**src/rtl/cla_wide_sequencer_pkg.sv**
```systemverilog
// Shared types and constants for the limb-serial multi-precision adder.
// Imported by the top module; the adder sub-module is self-contained.
package cla_seq_pkg;

    localparam int LIMB_W = 16;

    typedef enum logic [1:0] {
        IDLE = 2'd0,
        RUN  = 2'd1,
        DONE = 2'd2
    } state_t;

    // Limb index width; a single-limb build still needs one bit of index.
    function automatic int idx_w(input int words);
        return (words > 1) ? $clog2(words) : 1;
    endfunction

endpackage

```
**src/rtl/cla_wide_sequencer_cla16.sv**
```systemverilog
// 16-bit carry-lookahead adder: four 4-bit lookahead groups chained by
// group generate/propagate. Signed overflow is reported only when sign=1.
module CLA_16bit (
    input  logic [15:0] a,
    input  logic [15:0] b,
    input  logic        cin,
    input  logic        control,
    input  logic        sign,
    output logic [15:0] sum,
    output logic        cout,
    output logic        OF
);

    logic [15:0] bx_s;
    logic [15:0] p_s;
    logic [15:0] g_s;
    logic [16:0] c_s;
    logic        gg_s;
    logic        pg_s;
    logic        cg_s;

    // Lookahead carry network, sum and overflow.
    always_comb begin
        bx_s = b ^ {16{control}};
        p_s  = a ^ bx_s;
        g_s  = a & bx_s;
        c_s  = 17'd0;
        gg_s = 1'b0;
        pg_s = 1'b0;
        cg_s = 1'b0;
        c_s[0] = cin;
        for (int k = 0; k < 4; k++) begin
            cg_s = c_s[4*k];
            c_s[4*k+1] = g_s[4*k] | (p_s[4*k] & cg_s);
            c_s[4*k+2] = g_s[4*k+1] | (p_s[4*k+1] & g_s[4*k])
                       | (p_s[4*k+1] & p_s[4*k] & cg_s);
            c_s[4*k+3] = g_s[4*k+2] | (p_s[4*k+2] & g_s[4*k+1])
                       | (p_s[4*k+2] & p_s[4*k+1] & g_s[4*k])
                       | (p_s[4*k+2] & p_s[4*k+1] & p_s[4*k] & cg_s);
            gg_s = g_s[4*k+3] | (p_s[4*k+3] & g_s[4*k+2])
                 | (p_s[4*k+3] & p_s[4*k+2] & g_s[4*k+1])
                 | (p_s[4*k+3] & p_s[4*k+2] & p_s[4*k+1] & g_s[4*k]);
            pg_s = &p_s[4*k +: 4];
            c_s[4*k+4] = gg_s | (pg_s & cg_s);
        end
        sum  = p_s ^ c_s[15:0];
        cout = c_s[16];
        if (sign) begin
            OF = (a[15] == bx_s[15]) & (sum[15] != a[15]);
        end else begin
            OF = 1'b0;
        end
    end

endmodule

```
**src/rtl/cla_wide_sequencer.sv**
```systemverilog
// Multi-precision add/subtract that walks one 16-bit CLA across WORDS limbs,
// LSB limb first, chaining the carry through a register between limbs.
module cla_wide_sequencer
    import cla_seq_pkg::*;
#(
    parameter int WORDS = 4
) (
    input  logic                    clk,
    input  logic                    rst_n,
    input  logic                    in_valid,
    output logic                    in_ready,
    input  logic [LIMB_W*WORDS-1:0] in_a,
    input  logic [LIMB_W*WORDS-1:0] in_b,
    input  logic                    in_sub,
    input  logic                    in_sign,
    output logic                    out_valid,
    input  logic                    out_ready,
    output logic [LIMB_W*WORDS-1:0] out_sum,
    output logic                    out_cout,
    output logic                    out_of,
    output logic                    busy
);

    localparam int IDX_W = idx_w(WORDS);
    localparam logic [IDX_W-1:0] LAST_IDX = IDX_W'(WORDS - 1);

    state_t                          state_r;
    logic [IDX_W-1:0]                idx_r;
    logic [WORDS-1:0][LIMB_W-1:0]    a_r;
    logic [WORDS-1:0][LIMB_W-1:0]    b_r;
    logic [WORDS-1:0][LIMB_W-1:0]    sum_r;
    logic                            sub_r;
    logic                            sign_r;
    logic                            carry_r;
    logic                            cout_r;
    logic                            of_r;
    logic                            in_ready_r;
    logic                            out_valid_r;
    logic                            busy_r;

    logic                            last_s;
    logic [LIMB_W-1:0]               add_a_s;
    logic [LIMB_W-1:0]               add_b_s;
    logic                            add_sign_s;
    logic [LIMB_W-1:0]               add_sum_s;
    logic                            add_cout_s;
    logic                            add_of_s;
    logic                            flag_s;

    // Limb select; subtraction inverts B here so the adder always adds.
    always_comb begin
        last_s     = (idx_r == LAST_IDX);
        add_a_s    = a_r[idx_r];
        add_b_s    = b_r[idx_r] ^ {LIMB_W{sub_r}};
        if (last_s) begin
            add_sign_s = sign_r;
        end else begin
            add_sign_s = 1'b0;
        end
        if (sign_r) begin
            flag_s = add_of_s;
        end else begin
            flag_s = add_cout_s ^ sub_r;
        end
    end

    CLA_16bit u_cla (
        .a       (add_a_s),
        .b       (add_b_s),
        .cin     (carry_r),
        .control (1'b0),
        .sign    (add_sign_s),
        .sum     (add_sum_s),
        .cout    (add_cout_s),
        .OF      (add_of_s)
    );

    // Sequencer FSM with registered handshake and result outputs.
    always_ff @(posedge clk or negedge rst_n) begin
        if (!rst_n) begin
            state_r     <= IDLE;
            idx_r       <= '0;
            a_r         <= '0;
            b_r         <= '0;
            sum_r       <= '0;
            sub_r       <= 1'b0;
            sign_r      <= 1'b0;
            carry_r     <= 1'b0;
            cout_r      <= 1'b0;
            of_r        <= 1'b0;
            in_ready_r  <= 1'b1;
            out_valid_r <= 1'b0;
            busy_r      <= 1'b0;
        end else begin
            case (state_r)
                IDLE: begin
                    if (in_valid) begin
                        a_r        <= in_a;
                        b_r        <= in_b;
                        sub_r      <= in_sub;
                        sign_r     <= in_sign;
                        idx_r      <= '0;
                        carry_r    <= in_sub;
                        in_ready_r <= 1'b0;
                        busy_r     <= 1'b1;
                        state_r    <= RUN;
                    end else begin
                        state_r    <= IDLE;
                    end
                end
                RUN: begin
                    sum_r[idx_r] <= add_sum_s;
                    carry_r      <= add_cout_s;
                    if (last_s) begin
                        cout_r      <= add_cout_s;
                        of_r        <= flag_s;
                        out_valid_r <= 1'b1;
                        state_r     <= DONE;
                    end else begin
                        idx_r       <= idx_r + IDX_W'(1);
                    end
                end
                DONE: begin
                    if (out_ready) begin
                        out_valid_r <= 1'b0;
                        in_ready_r  <= 1'b1;
                        busy_r      <= 1'b0;
                        state_r     <= IDLE;
                    end else begin
                        state_r     <= DONE;
                    end
                end
                default: begin
                    out_valid_r <= 1'b0;
                    in_ready_r  <= 1'b1;
                    busy_r      <= 1'b0;
                    state_r     <= IDLE;
                end
            endcase
        end
    end

    assign in_ready  = in_ready_r;
    assign out_valid = out_valid_r;
    assign out_sum   = sum_r;
    assign out_cout  = cout_r;
    assign out_of    = of_r;
    assign busy      = busy_r;

endmodule

```
**config.mk**
```make
export PLATFORM = asap7
export DESIGN_NAME = cla_wide_sequencer
export DESIGN_NICKNAME = d
export VERILOG_FILES = /design/src/rtl/cla_wide_sequencer_pkg.sv /design/src/rtl/cla_wide_sequencer_cla16.sv /design/src/rtl/cla_wide_sequencer.sv
export SDC_FILE = /design/constraint.sdc
export NUM_CORES = 1
export LEC_CHECK = 0
export BUFFER_PORTS_ARGS = -buffer_cell BUFx4_ASAP7_75t_R
export CAP_MARGIN = 10
export CORE_ASPECT_RATIO = 1.2
export CORE_UTILIZATION = 30
export CORNER = TC
export CTS_BUF_LIST = BUFx8_ASAP7_75t_R
export DETAILED_ROUTE_END_ITERATION = 6
export SYNTH_ARGS = -nofsm -noshare
export SYNTH_HDL_FRONTEND = slang
export SYNTH_HIERARCHICAL = 1
export SYNTH_MINIMUM_KEEP_SIZE = 0
export SYNTH_SLANG_ARGS = --single-unit
```
**constraint.sdc**
```tcl
# times in ps, capacitances in fF
create_clock -name clk -period 674 [get_ports clk]
set_clock_uncertainty 20 [all_clocks]
set_input_delay 0 -clock clk [delete_from_list [all_inputs] [get_ports clk]]
set_output_delay 0 -clock clk [all_outputs]
set_load 5 [all_outputs]
```
==> results of run 1 <==
[cells in the mapped netlist (4+ instances only)]
library cell               n
OAI21x1_ASAP7_75t_R       17
OA21x2_ASAP7_75t_R        43
AOI21x1_ASAP7_75t_R       24
AND2x2_ASAP7_75t_R        47
DFFASRHQNx1_ASAP7_75t_R  204
BUFx2_ASAP7_75t_R         30
OA211x2_ASAP7_75t_R       47
AO21x1_ASAP7_75t_R       214
XNOR2x2_ASAP7_75t_R       42
XOR2x2_ASAP7_75t_R        14
INVx1_ASAP7_75t_R        130
BUFx6f_ASAP7_75t_R        10
OR3x1_ASAP7_75t_R         14
OR4x1_ASAP7_75t_R          4
NAND3x1_ASAP7_75t_R        4
FAx1_ASAP7_75t_R           4
MAJx2_ASAP7_75t_R          6
AND3x1_ASAP7_75t_R         9
NOR2x1_ASAP7_75t_R       155
AO221x1_ASAP7_75t_R        4
OA22x2_ASAP7_75t_R         7
BUFx3_ASAP7_75t_R         31
AND4x1_ASAP7_75t_R         6
NAND2x1_ASAP7_75t_R       72
OR2x2_ASAP7_75t_R         23
[layer usage]
metal / vias to the layer above / wire, um
M2: 8142 / 1780
M4: 136 / 344
M5: 0 / 165
M7: - / 0
M1: 5779 / -
M3: 789 / 2510
M6: 0 / 0
[through the flow]
step           hold slack [ps]  area (sq um)  instances  worst slack (ps)  utilization
2_1_floorplan            -46.7           178       1396              81.3            -
3_3_place_gp             -13.2           200       1738              57.5        0.357
3_5_place_dp             -12.8           200       1738              51.9        0.357
4_1_cts                  -78.2           233       2145              50.4        0.416
5_1_grt                   2.83           256       2455              36.7        0.456
6_report                  8.10           256       2455              48.2        0.456
[sequential cells by signal, indices dropped and copies added (netlist names), 2 cells and up]
signal   flops
state_r      2
a_r         64
idx_r        2
out_sum     64
b_r         64
[cell families (layout without fill, tap and decap cells)]
family / after synthesis / after routing / synth area share
flip-flops: 204 / 204 / 0.457
adder cells (fa/ha/maj): 10 / 10 / 0.00947
AO/OA/AOI/OAI: 370 / 370 / 0.222
AND/OR/NAND/NOR: 341 / 341 / 0.182
other: 2 / 207 / 0.000517
buffers and inverters: 206 / 1073 / 0.0739
XOR/XNOR: 58 / 58 / 0.0551
[path summary, 6_finish.rpt]
check,from,to,depth (start not counted)
setup / recovery,idx_r[0],out_of,16
hold / removal,in_b[1],b_r[1],7
setup reg to reg,idx_r[0],out_of,16
hold reg to reg,in_ready,in_ready,1
max in group asynchronous,rst_n,a_r[55],9
min in group asynchronous,rst_n,sign_r,8
[layout make-up]
class | instances | share of cell area
clock buffers | 35 | 0.0239
clock inverters | 12 | 0.00279
inverters | 132 | 0.0227
multi-input cells | 779 | 0.310
flip-flops and latches | 204 | 0.302
well taps | 192 | 0.0219
tie cells | 207 | 0.0354
repair buffers | 894 | 0.281
[worst reg2reg max path: cells and delay by family (launching register included)]
| kind | cells | stage delay [ps] |
|---|---|---|
| AO/OA/AOI/OAI | 8 | 203 |
| AND/OR/NAND/NOR | 4 | 155 |
| XOR/XNOR | 2 | 79 |
| flip-flops | 1 | 72 |
| buffers and inverters | 2 | 77 |
==> load_flow_metrics.sql, run 1 <==
INSERT INTO impl_metrics (metric_group, metric, value, unit) VALUES
('clock_network', 'cts.clk_slew.worst_paths', '15', 'ps'),
('clock_network', 'clock-root-buffer', 'BUFx8_ASAP7_75t_R', ''),
('routing', 'wl_per_cell', '1.96', 'um'),
('critical_path', 'worst-r2r-setup-slack', '48', 'ps'),
('routing', 'via_count', '14800', ''),
('clock_network', 'worstSkewPairLatency', '85', 'ps'),
('timing', 'maxSlewHeadroom', '0.160', ''),
('clock_network', 'post_cts_hold_buffer_count', '360', ''),
('routing', 'detail_route.first_pass.iterations', '4', ''),
('yosys', 'ys.warnings.count', '33', ''),
('global_route', 'gr-total-overflow', '0', ''),
('global_route', 'grt.busiest_layer', 'M2', ''),
('clock_network', 'cts.path.max_buffers', '3', ''),
('clock_network', 'cts_setup_buffers', '0', ''),
('die', 'rows', '96', ''),
('yosys', 'ys_ff_latch', '204', ''),
('timing', 'worst-slew-pin-transition', '269', 'ps'),
('place', 'gp_routability_congestion', '0.559', ''),
('critical_path', 'cp.arrival', '669', 'ps'),
('yosys', 'syn_avg_cell_area', '0.142', 'sq um'),
('clock_network', 'cts_max_level', '1', ''),
('clock_network', 'tritoncts_num_sinks', '204', ''),
('die', 'chipHeight', '28.0', 'um'),
('global_route', 'maximum_number_of_pins_on_one_net_before_global_route_repair', '106', ''),
('timing', 'timing.final.crit_share', '0.929', ''),
('yosys', 'synth.top_cells.by_area', 'DFFASRHQNx1_ASAP7_75t_R 46%, AO21x1_ASAP7_75t_R 11%, NOR2x1_ASAP7_75t_R 8.0%', ''),
('yosys', 'synthDominantAreaCellType', 'DFFASRHQNx1_ASAP7_75t_R', ''),
('yosys', 'dominantRegCellSynth', 'DFFASRHQNx1_ASAP7_75t_R', ''),
('critical_path', 'cp_top_family', 'compound AO/OA/AOI/OAI gates', ''),
('critical_path', 'cp_num_buf_inv', '2', ''),
('cells_and_area', 'leading_cell_types_in_the_layout_fill_and_taps_excluded', '669 x BUFx2_ASAP7_75t_R, 214 x AO21x1_ASAP7_75t_R, 204 x DFFASRHQNx1_ASAP7_75t_R, 204 x TIEHIx1_ASAP7_75t_R, 201 x BUFx4_ASAP7_75t_R', ''),
('timing', 'final.min_clock_period', '626', 'ps'),
('critical_path', 'worstSetupStartpointType', 'flop', ''),
('clock_network', 'cts_inserted_buffers', '26', ''),
('place', 'port_buffers', '202', ''),
('min_path', 'worst_hold_path_type', 'in -> reg', ''),
('timing', 'finalSetupViolations', '0', ''),
('global_route', 'global_route.usage.total', '0.0770', ''),
('die', 'top_level_ports', '203', ''),
('routing', 'vias_per_cell', '6.05', ''),
('cells_and_area', 'filler_cell_count', '2583', ''),
('cells_and_area', 'layout.area.seq', '77.3', 'sq um'),
('routing', 'drc', '0', ''),
('place', 'dp.final_hpwl', '3060', 'um'),
('cells_and_area', 'layout-area-overhead-vs-synth', '51.2', '%'),
('die', 'dieArea', '664', 'sq um'),
('timing', 'max_clock_freq', '1600', 'MHz'),
('cells_and_area', 'mostFrequentLayoutCell', 'BUFx2_ASAP7_75t_R', ''),
('yosys', 'ys_types', '42', ''),
('yosys', 'post_synthesis_sequential_area_ratio', '0.457', ''),
('critical_path', 'end_kind', 'flop', ''),
('timing', 'tns', '0', 'ps'),
('flow_run', 'timing.max_cap.violations', '0', ''),
('critical_path', 'cp_slowest_stage_delay', '72', 'ps'),
('global_route', 'global_route.usage.m4', '0.0166', ''),
('status', 'run_status', 'finished, final reports clean', ''),
('yosys', 'synth_cells', '1191', ''),
('yosys', 'synth_top_area_frac', '0.457', ''),
('routing', 'drt-initial-drc-count', '389', ''),
('global_route', 'first_global_vias', '12500', ''),
('critical_path', 'path_max_fanout', '45', ''),
('cells_and_area', 'post_route_cells_drive_above_1_share', '0.521', ''),
('routing', 'postRouteAntennaNets', '0', ''),
('die', 'initial_utilization', '0.302', ''),
('timing', 'grt_setup_unrepaired', 'false', ''),
('critical_path', 'cp_cell_sequence', 'BUFx6f, BUFx6f, OR2x2, OAI21x1, AO21x1, XNOR2x2, OR5x1, AOI211x1, OA31x2, AO211x2, AO31x2, AND4x1, XOR2x2, AO21x1, NAND2x1, OA21x2', ''),
('yosys', 'synthesis.area', '169', 'sq um'),
('cells_and_area', 'final_nets', '2382', ''),
('routing', 'total_wire_length_after_detailed_routing', '4800', 'um'),
('yosys', 'async_reset_ff_frac', '1.00', ''),
('clock_network', 'tritoncts_clock_tree', 'done', '');
Power of run 1 is not shown: default switching activity piles up to over one toggle a cycle in this logic, so the estimate is an artifact.
==> inputs of run 2 (changes only) <==
Settings changed: SETUP_SLACK_MARGIN set to 50.0, TNS_END_PERCENT set to 1.
==> run 2 against run 1 <==
  * Core utilization rose by 0.18 points
  * Critical path depth stayed put
  * Highest routed layer unchanged
  * Setup slack improved by 9.9 ps
  * Routed wire length rose by 0.35%
  * First-iteration DRC count is 2.8% lower
  * Global-route usage did not move
  * Via count decreased by 0.25%
  * Cell area rose by 0.40%
  * Flip-flop and latch count stayed put
  * Sequential share of layout area fell by 0.12 points
  * Clock-buffer cell count unchanged
  * Die area did not move
  * Critical path type unchanged
==> load_flow_metrics.sql, run 2 (synthesis gave the netlist of run 1 again) <==
INSERT INTO impl_metrics (metric_group, metric, value, unit) VALUES
('timing', 'maxSlewHeadroom', '0.216', ''),
('critical_path', 'worstSetupStartpointType', 'flop', ''),
('routing', 'wl_per_cell', '1.95', 'um'),
('min_path', 'worst_hold_startpoint', 'in_b[1]', ''),
('clock_network', 'cts.clk_slew.worst_paths', '16', 'ps'),
('routing', 'total_wire_length_after_detailed_routing', '4820', 'um'),
('die', 'core_region_area', '561', 'sq um'),
('timing', 'max_clock_freq', '1620', 'MHz'),
('die', 'die_width', '23.7', 'um'),
('timing', 'final.min_clock_period', '616', 'ps'),
('place', 'dp.final_hpwl', '3060', 'um'),
('cells_and_area', 'final_nets', '2392', ''),
('min_path', 'worst_hold_path.num_cells', '7', ''),
('clock_network', 'clock-root-buffer', 'BUFx8_ASAP7_75t_R', ''),
('clock_network', 'tritoncts_clock_tree', 'done', ''),
('timing', 'grt_setup_unrepaired', 'false', ''),
('critical_path', 'critPathSlowestCell', 'DFFASRHQNx1_ASAP7_75t_R', ''),
('critical_path', 'required', '717', 'ps'),
('timing', 'report.final.slew_viol_count', '0', ''),
('die', 'chipHeight', '28.0', 'um'),
('cells_and_area', 'mostFrequentLayoutCell', 'BUFx2_ASAP7_75t_R', ''),
('global_route', 'grt_pass1_wl', '6630', 'um'),
('cells_and_area', 'final_util', '0.458', ''),
('place', 'dp_cells', '1738', ''),
('routing', 'vias_per_cell', '6.01', ''),
('routing', 'detail_route.first_pass.iterations', '4', ''),
('cells_and_area', 'post_layout_nonfiller_instances', '2465', ''),
('die', 'top_level_ports', '203', ''),
('cells_and_area', 'antenna_cells_inserted', '0', ''),
('critical_path', 'worst-r2r-setup-slack', '58', 'ps'),
('routing', 'drc', '0', ''),
('routing', 'via_count', '14800', ''),
('timing', 'tns', '0', 'ps'),
('global_route', 'maximum_number_of_pins_on_one_net_before_global_route_repair', '106', ''),
('timing', 'worst-slew-pin-transition', '251', 'ps'),
('clock_network', 'tritoncts_num_sinks', '204', ''),
('critical_path', 'cp.arrival', '659', 'ps'),
('clock_network', 'cts.path.max_buffers', '3', ''),
('critical_path', 'timing_worst_setup_path_type', 'reg -> reg', ''),
('clock_network', 'worstSkewPairLatency', '84', 'ps'),
('critical_path', 'path_max_fanout', '45', ''),
('global_route', 'gr-total-overflow', '0', ''),
('clock_network', 'cts_max_level', '1', ''),
('critical_path', 'end_kind', 'flop', ''),
('cells_and_area', 'leading_cell_types_in_the_layout_fill_and_taps_excluded', '669 x BUFx2_ASAP7_75t_R, 214 x AO21x1_ASAP7_75t_R, 204 x DFFASRHQNx1_ASAP7_75t_R, 204 x TIEHIx1_ASAP7_75t_R, 201 x BUFx4_ASAP7_75t_R', ''),
('flow_run', 'timing.max_cap.violations', '0', ''),
('routing', 'postRouteAntennaNets', '0', ''),
('critical_path', 'path_common_cell', 'AO21x1_ASAP7_75t_R', ''),
('timing', 'timing.final.crit_share', '0.914', ''),
('critical_path', 'timing.reg2reg.worst_path_depth', '16', ''),
('routing', 'drt-initial-drc-count', '378', ''),
('die', 'initial_utilization', '0.302', ''),
('critical_path', 'timing.rr.start', 'idx_r[0]', ''),
('global_route', 'global_route.usage.total', '0.0770', ''),
('critical_path', 'critical_path.startpoint', 'idx_r[0]', ''),
('die', 'dieArea', '664', 'sq um'),
('place', 'port_buffers', '202', ''),
('timing', 'timing_hold_violations_final', '0', ''),
('critical_path', 'cp_cell_sequence', 'BUFx6f, BUFx12f, OR2x2, OAI21x1, AO21x1, XNOR2x2, OR5x1, AOI211x1, OA31x2, OR4x1, AO31x2, AND4x1, XOR2x2, AO21x1, NAND2x1, OA21x2', ''),
('status', 'run_status', 'finished, final reports clean', ''),
('global_route', 'first_global_vias', '12500', ''),
('cells_and_area', 'post_route_cells_drive_above_1_share', '0.523', ''),
('place', 'gp_routability_congestion', '0.559', ''),
('timing', 'fin_worst_hold_slack', '8.21', 'ps'),
('die', 'rows', '96', ''),
('critical_path', 'cp_slowest_stage_delay', '78', 'ps'),
('timing', 'finalSetupViolations', '0', ''),
('clock_network', 'cts_inserted_buffers', '26', ''),
('cells_and_area', 'layout-area-overhead-vs-synth', '51.8', '%'),
('min_path', 'worst_hold_path_type', 'in -> reg', '');
## run 2: cell types whose count changed in the layout (fill, tap and decap cells not counted), sizes merged
cell and delta:
BUF +10
## run 2: final cells by class
type	count	area, sq um
Clock inverter	12	0.714
Sequential cell	204	77.3
Clock buffer	35	6.12
Fill cell	2587	304
Timing Repair Buffer	904	73.0
Tie cell	207	9.05
Tap cell	192	5.60
Multi-Input combinational cell	779	79.4
Inverter	132	5.80
## run 2: metrics by stage
stage / instance area (sq um) / worst slack (ps)
2_1_floorplan: 178 / 81.3
3_3_place_gp: 200 / 57.5
3_5_place_dp: 200 / 51.9
4_1_cts: 233 / 50.4
5_1_grt: 257 / 49.7
6_report: 257 / 58.1
## run 2: worst paths after layout
kind,endpoint
hold / removal,b_r[1]
setup / recovery,out_of
min in group asynchronous,sign_r
hold reg to reg,in_ready
setup reg to reg,out_of
max in group asynchronous,a_r[55]
## run 2: per-layer routing
layer	share of wire	global-route usage	wire [um]	up-vias
M1	-	-	-	5800
M2	0.37	0.177	1790	8115
M3	0.53	0.164	2530	757
M4	0.069	0.0166	334	137
M5	0.034	0.0167	164	0
M6	0	0	0	0
M7	0	0	0	-
## run 2: critical path: cells and delay by family, from the launching register on
| kind | cells | cell delay [ps] |
|---|---|---|
| flops | 1 | 78 |
| simple gates | 5 | 168 |
| compound gates | 7 | 175 |
| buf+inv | 2 | 57 |
| xor+xnor | 2 | 78 |
## run 2: repair_timing
| item | in CTS | in global routing |
|---|---|---|
| hold buffers | 360 | 310 |
| hold endpoints to repair | 342 | 138 |
| setup endpoints to repair | 0 | 5 |
| setup buffers | 0 | 9 |
Power of run 2 is left out for the same reason.
==> inputs of run 3 (changes only) <==
Settings changed: SYNTH_HIERARCHICAL 1 to unset, SYNTH_MINIMUM_KEEP_SIZE 0 to unset.
==> run 3 against run 2 <==
  * Global-route usage up 0.087 points
  * Synthesized cell count down 3.3%
  * Routed wire length down 2.6%
  * Setup slack better by 20 ps
  * First-iteration DRC count down 11%
  * Final cell count down 2.7%
  * Sequential share of layout area up 0.21 points
  * Register-to-register slack better by 20 ps
  * Worst hold slack worse by 0.55 ps
  * Flip-flop and latch count unchanged
  * Critical path depth down 2
  * Synthesized area down 0.32%
==> load_flow_metrics.sql, run 3 <==
INSERT INTO impl_metrics (metric_group, metric, value, unit) VALUES
('flow_run', 'timing.max_cap.violations', '0', ''),
('clock_network', 'clock-root-buffer', 'BUFx8_ASAP7_75t_R', ''),
('yosys', 'syn_avg_cell_area', '0.146', 'sq um'),
('yosys', 'synth.most_common_cell', 'DFFASRHQNx1_ASAP7_75t_R', ''),
('cells_and_area', 'final_util', '0.461', ''),
('critical_path', 'path_max_fanout', '101', ''),
('clock_network', 'cts_max_level', '1', ''),
('clock_network', 'cts_inserted_buffers', '25', ''),
('timing', 'max_clock_freq', '1680', 'MHz'),
('yosys', 'ys_ff_latch', '204', ''),
('critical_path', 'worstSetupStartpointType', 'flop', ''),
('place', 'port_buffers', '202', ''),
('clock_network', 'worstSkewPairLatency', '85', 'ps'),
('critical_path', 'cp.arrival', '641', 'ps'),
('routing', 'vias_per_cell', '5.99', ''),
('global_route', 'maximum_number_of_pins_on_one_net_before_global_route_repair', '265', ''),
('cells_and_area', 'post_route_cells_drive_above_1_share', '0.532', ''),
('timing', 'timing.final.crit_share', '0.885', ''),
('cells_and_area', 'final_nets', '2329', ''),
('timing', 'fin_worst_hold_slack', '7.66', 'ps'),
('yosys', 'synth_top_area_frac', '0.458', ''),
('yosys', 'synthesis.area', '169', 'sq um'),
('critical_path', 'timing_worst_setup_path_type', 'reg -> reg', ''),
('die', 'core_region_area', '554', 'sq um'),
('timing', 'report.final.slew_viol_count', '0', ''),
('routing', 'dr_wl_m4', '315', 'um'),
('timing', 'maxSlewHeadroom', '0.108', ''),
('routing', 'drc', '0', ''),
('yosys', 'ys.warnings.count', '1', ''),
('cells_and_area', 'total_non_filler_cell_area_in_the_finished_layout', '255', 'sq um'),
('min_path', 'worst_hold_path_type', 'in -> reg', ''),
('die', 'die_width', '23.7', 'um'),
('clock_network', 'cts.clk_slew.worst_paths', '15', 'ps'),
('die', 'initial_utilization', '0.305', ''),
('yosys', 'synthDominantAreaCellType', 'DFFASRHQNx1_ASAP7_75t_R', ''),
('clock_network', 'tritoncts_clock_tree', 'done', ''),
('timing', 'final.min_clock_period', '596', 'ps'),
('clock_network', 'cts_setup_buffers', '0', ''),
('timing', 'finalSetupViolations', '0', ''),
('yosys', 'post_synthesis_sequential_area_ratio', '0.458', ''),
('routing', 'drt-initial-drc-count', '335', ''),
('timing', 'grt_setup_unrepaired', 'false', ''),
('global_route', 'grt_pass1_wl', '6620', 'um'),
('clock_network', 'cts.path.max_buffers', '3', ''),
('routing', 'detail_route.first_pass.iterations', '4', ''),
('global_route', 'global_route.usage.total', '0.0779', ''),
('critical_path', 'end_kind', 'flop', ''),
('die', 'chipHeight', '28.0', 'um'),
('routing', 'detail_route.wirelength.m2', '1770', 'um'),
('cells_and_area', 'layout-area-overhead-vs-synth', '51.2', '%'),
('cells_and_area', 'antenna_cells_inserted', '0', ''),
('place', 'gp_routability_congestion', '0.567', ''),
('yosys', 'synth_cells', '1152', ''),
('status', 'run_status', 'finished, final reports clean', ''),
('timing', 'timing_hold_violations_final', '0', ''),
('cells_and_area', 'leading_cell_types_in_the_layout_fill_and_taps_excluded', '666 x BUFx2_ASAP7_75t_R, 204 x DFFASRHQNx1_ASAP7_75t_R, 204 x TIEHIx1_ASAP7_75t_R, 201 x BUFx4_ASAP7_75t_R, 167 x AO21x1_ASAP7_75t_R', ''),
('die', 'dieArea', '662', 'sq um'),
('place', 'dp.final_hpwl', '3100', 'um'),
('routing', 'via_count', '14400', ''),
('yosys', 'yosys-top-cells-count', '204 x DFFASRHQNx1_ASAP7_75t_R, 167 x AO21x1_ASAP7_75t_R, 143 x NOR2x1_ASAP7_75t_R', ''),
('place', 'post_dp_cell_area', '200', 'sq um'),
('routing', 'total_wire_length_after_detailed_routing', '4690', 'um'),
('routing', 'postRouteAntennaNets', '0', ''),
('cells_and_area', 'mostFrequentLayoutCell', 'BUFx2_ASAP7_75t_R', ''),
('die', 'top_level_ports', '203', ''),
('timing', 'tns', '0', 'ps'),
('clock_network', 'post_cts_hold_buffer_count', '349', ''),
('global_route', 'first_global_vias', '12400', ''),
('clock_network', 'tritoncts_num_sinks', '204', ''),
('timing', 'worst-slew-pin-transition', '285', 'ps'),
('yosys', 'async_reset_ff_frac', '1.00', ''),
('die', 'rows', '95', ''),
('yosys', 'synth.top_cells.by_area', 'DFFASRHQNx1_ASAP7_75t_R 46%, AO21x1_ASAP7_75t_R 8.7%, NOR2x1_ASAP7_75t_R 7.4%', ''),
('yosys', 'dominantRegCellSynth', 'DFFASRHQNx1_ASAP7_75t_R', ''),
('yosys', 'ys_types', '41', ''),
('critical_path', 'required', '719', 'ps'),
('global_route', 'gr-total-overflow', '0', ''),
('routing', 'wl_per_cell', '1.96', 'um'),
('routing', 'wl_m3', '2430', 'um');
-- run 3: worst max-delay path: stages (launching register included) --
cell                     delay (ps)
DFFASRHQNx1_ASAP7_75t_R          68
BUFx10_ASAP7_75t_R               51
AND2x2_ASAP7_75t_R               43
AO211x2_ASAP7_75t_R              29
OA211x2_ASAP7_75t_R              39
OR5x1_ASAP7_75t_R                54
NAND2x1_ASAP7_75t_R              19
AOI211x1_ASAP7_75t_R             23
AO211x2_ASAP7_75t_R              33
OR2x2_ASAP7_75t_R                27
NAND2x1_ASAP7_75t_R              18
FAx1_ASAP7_75t_R                 63
INVx1_ASAP7_75t_R                26
OR2x2_ASAP7_75t_R                25
OA21x2_ASAP7_75t_R               22
-- run 3: layout make-up --
type,instances,area [sq um]
Sequential cell,204,77.3
Multi-Input combinational cell,753,80.1
Clock buffer,30,5.25
Fill cell,2631,299
Tap cell,190,5.54
Inverter,120,5.28
Clock inverter,14,0.729
Timing Repair Buffer,883,72.0
Tie cell,204,8.92
-- run 3: cells by family (layout without fill, tap and decap cells) --
kind of cell	Yosys count	count (layout)	share of synthesized area
flip-flops	204	204	0.458
other	1	204	0.000259
AND/OR/NAND/NOR	338	338	0.179
buffers and inverters	194	1047	0.0669
XOR/XNOR	32	32	0.0305
adder cells (fa/ha/maj)	14	14	0.0126
AO/OA/AOI/OAI	369	369	0.253
-- run 3: worst paths after layout --
path	start	to	slack [ps]	cells past startpoint
min	in_b[60]	b_r[60]	8	7
max	idx_r[0]	out_sum[60]	78	14
max reg2reg	idx_r[0]	out_sum[60]	78	14
min in group asynchronous	rst_n	out_sum[47]	9	8
max in group asynchronous	rst_n	in_ready	472	8
min reg2reg	in_ready	in_ready	40	1
-- run 3: layer usage --
layer  vias up  part of all wire  global-route usage
M1        5677                 -                   -
M2        7891              0.38               0.177
M3         667              0.52               0.164
M4         122             0.067              0.0151
M5           0             0.037              0.0219
M6           0                 0                   0
M7           -                 0                   0
-- run 3: through the flow --
step	worst slack, ps	cells
2_1_floorplan	153	1355
3_3_place_gp	94.0	1685
3_5_place_dp	84.4	1685
4_1_cts	83.9	2078
5_1_grt	64.0	2398
6_report	77.7	2398
Power of run 3 is left out for the same reason.
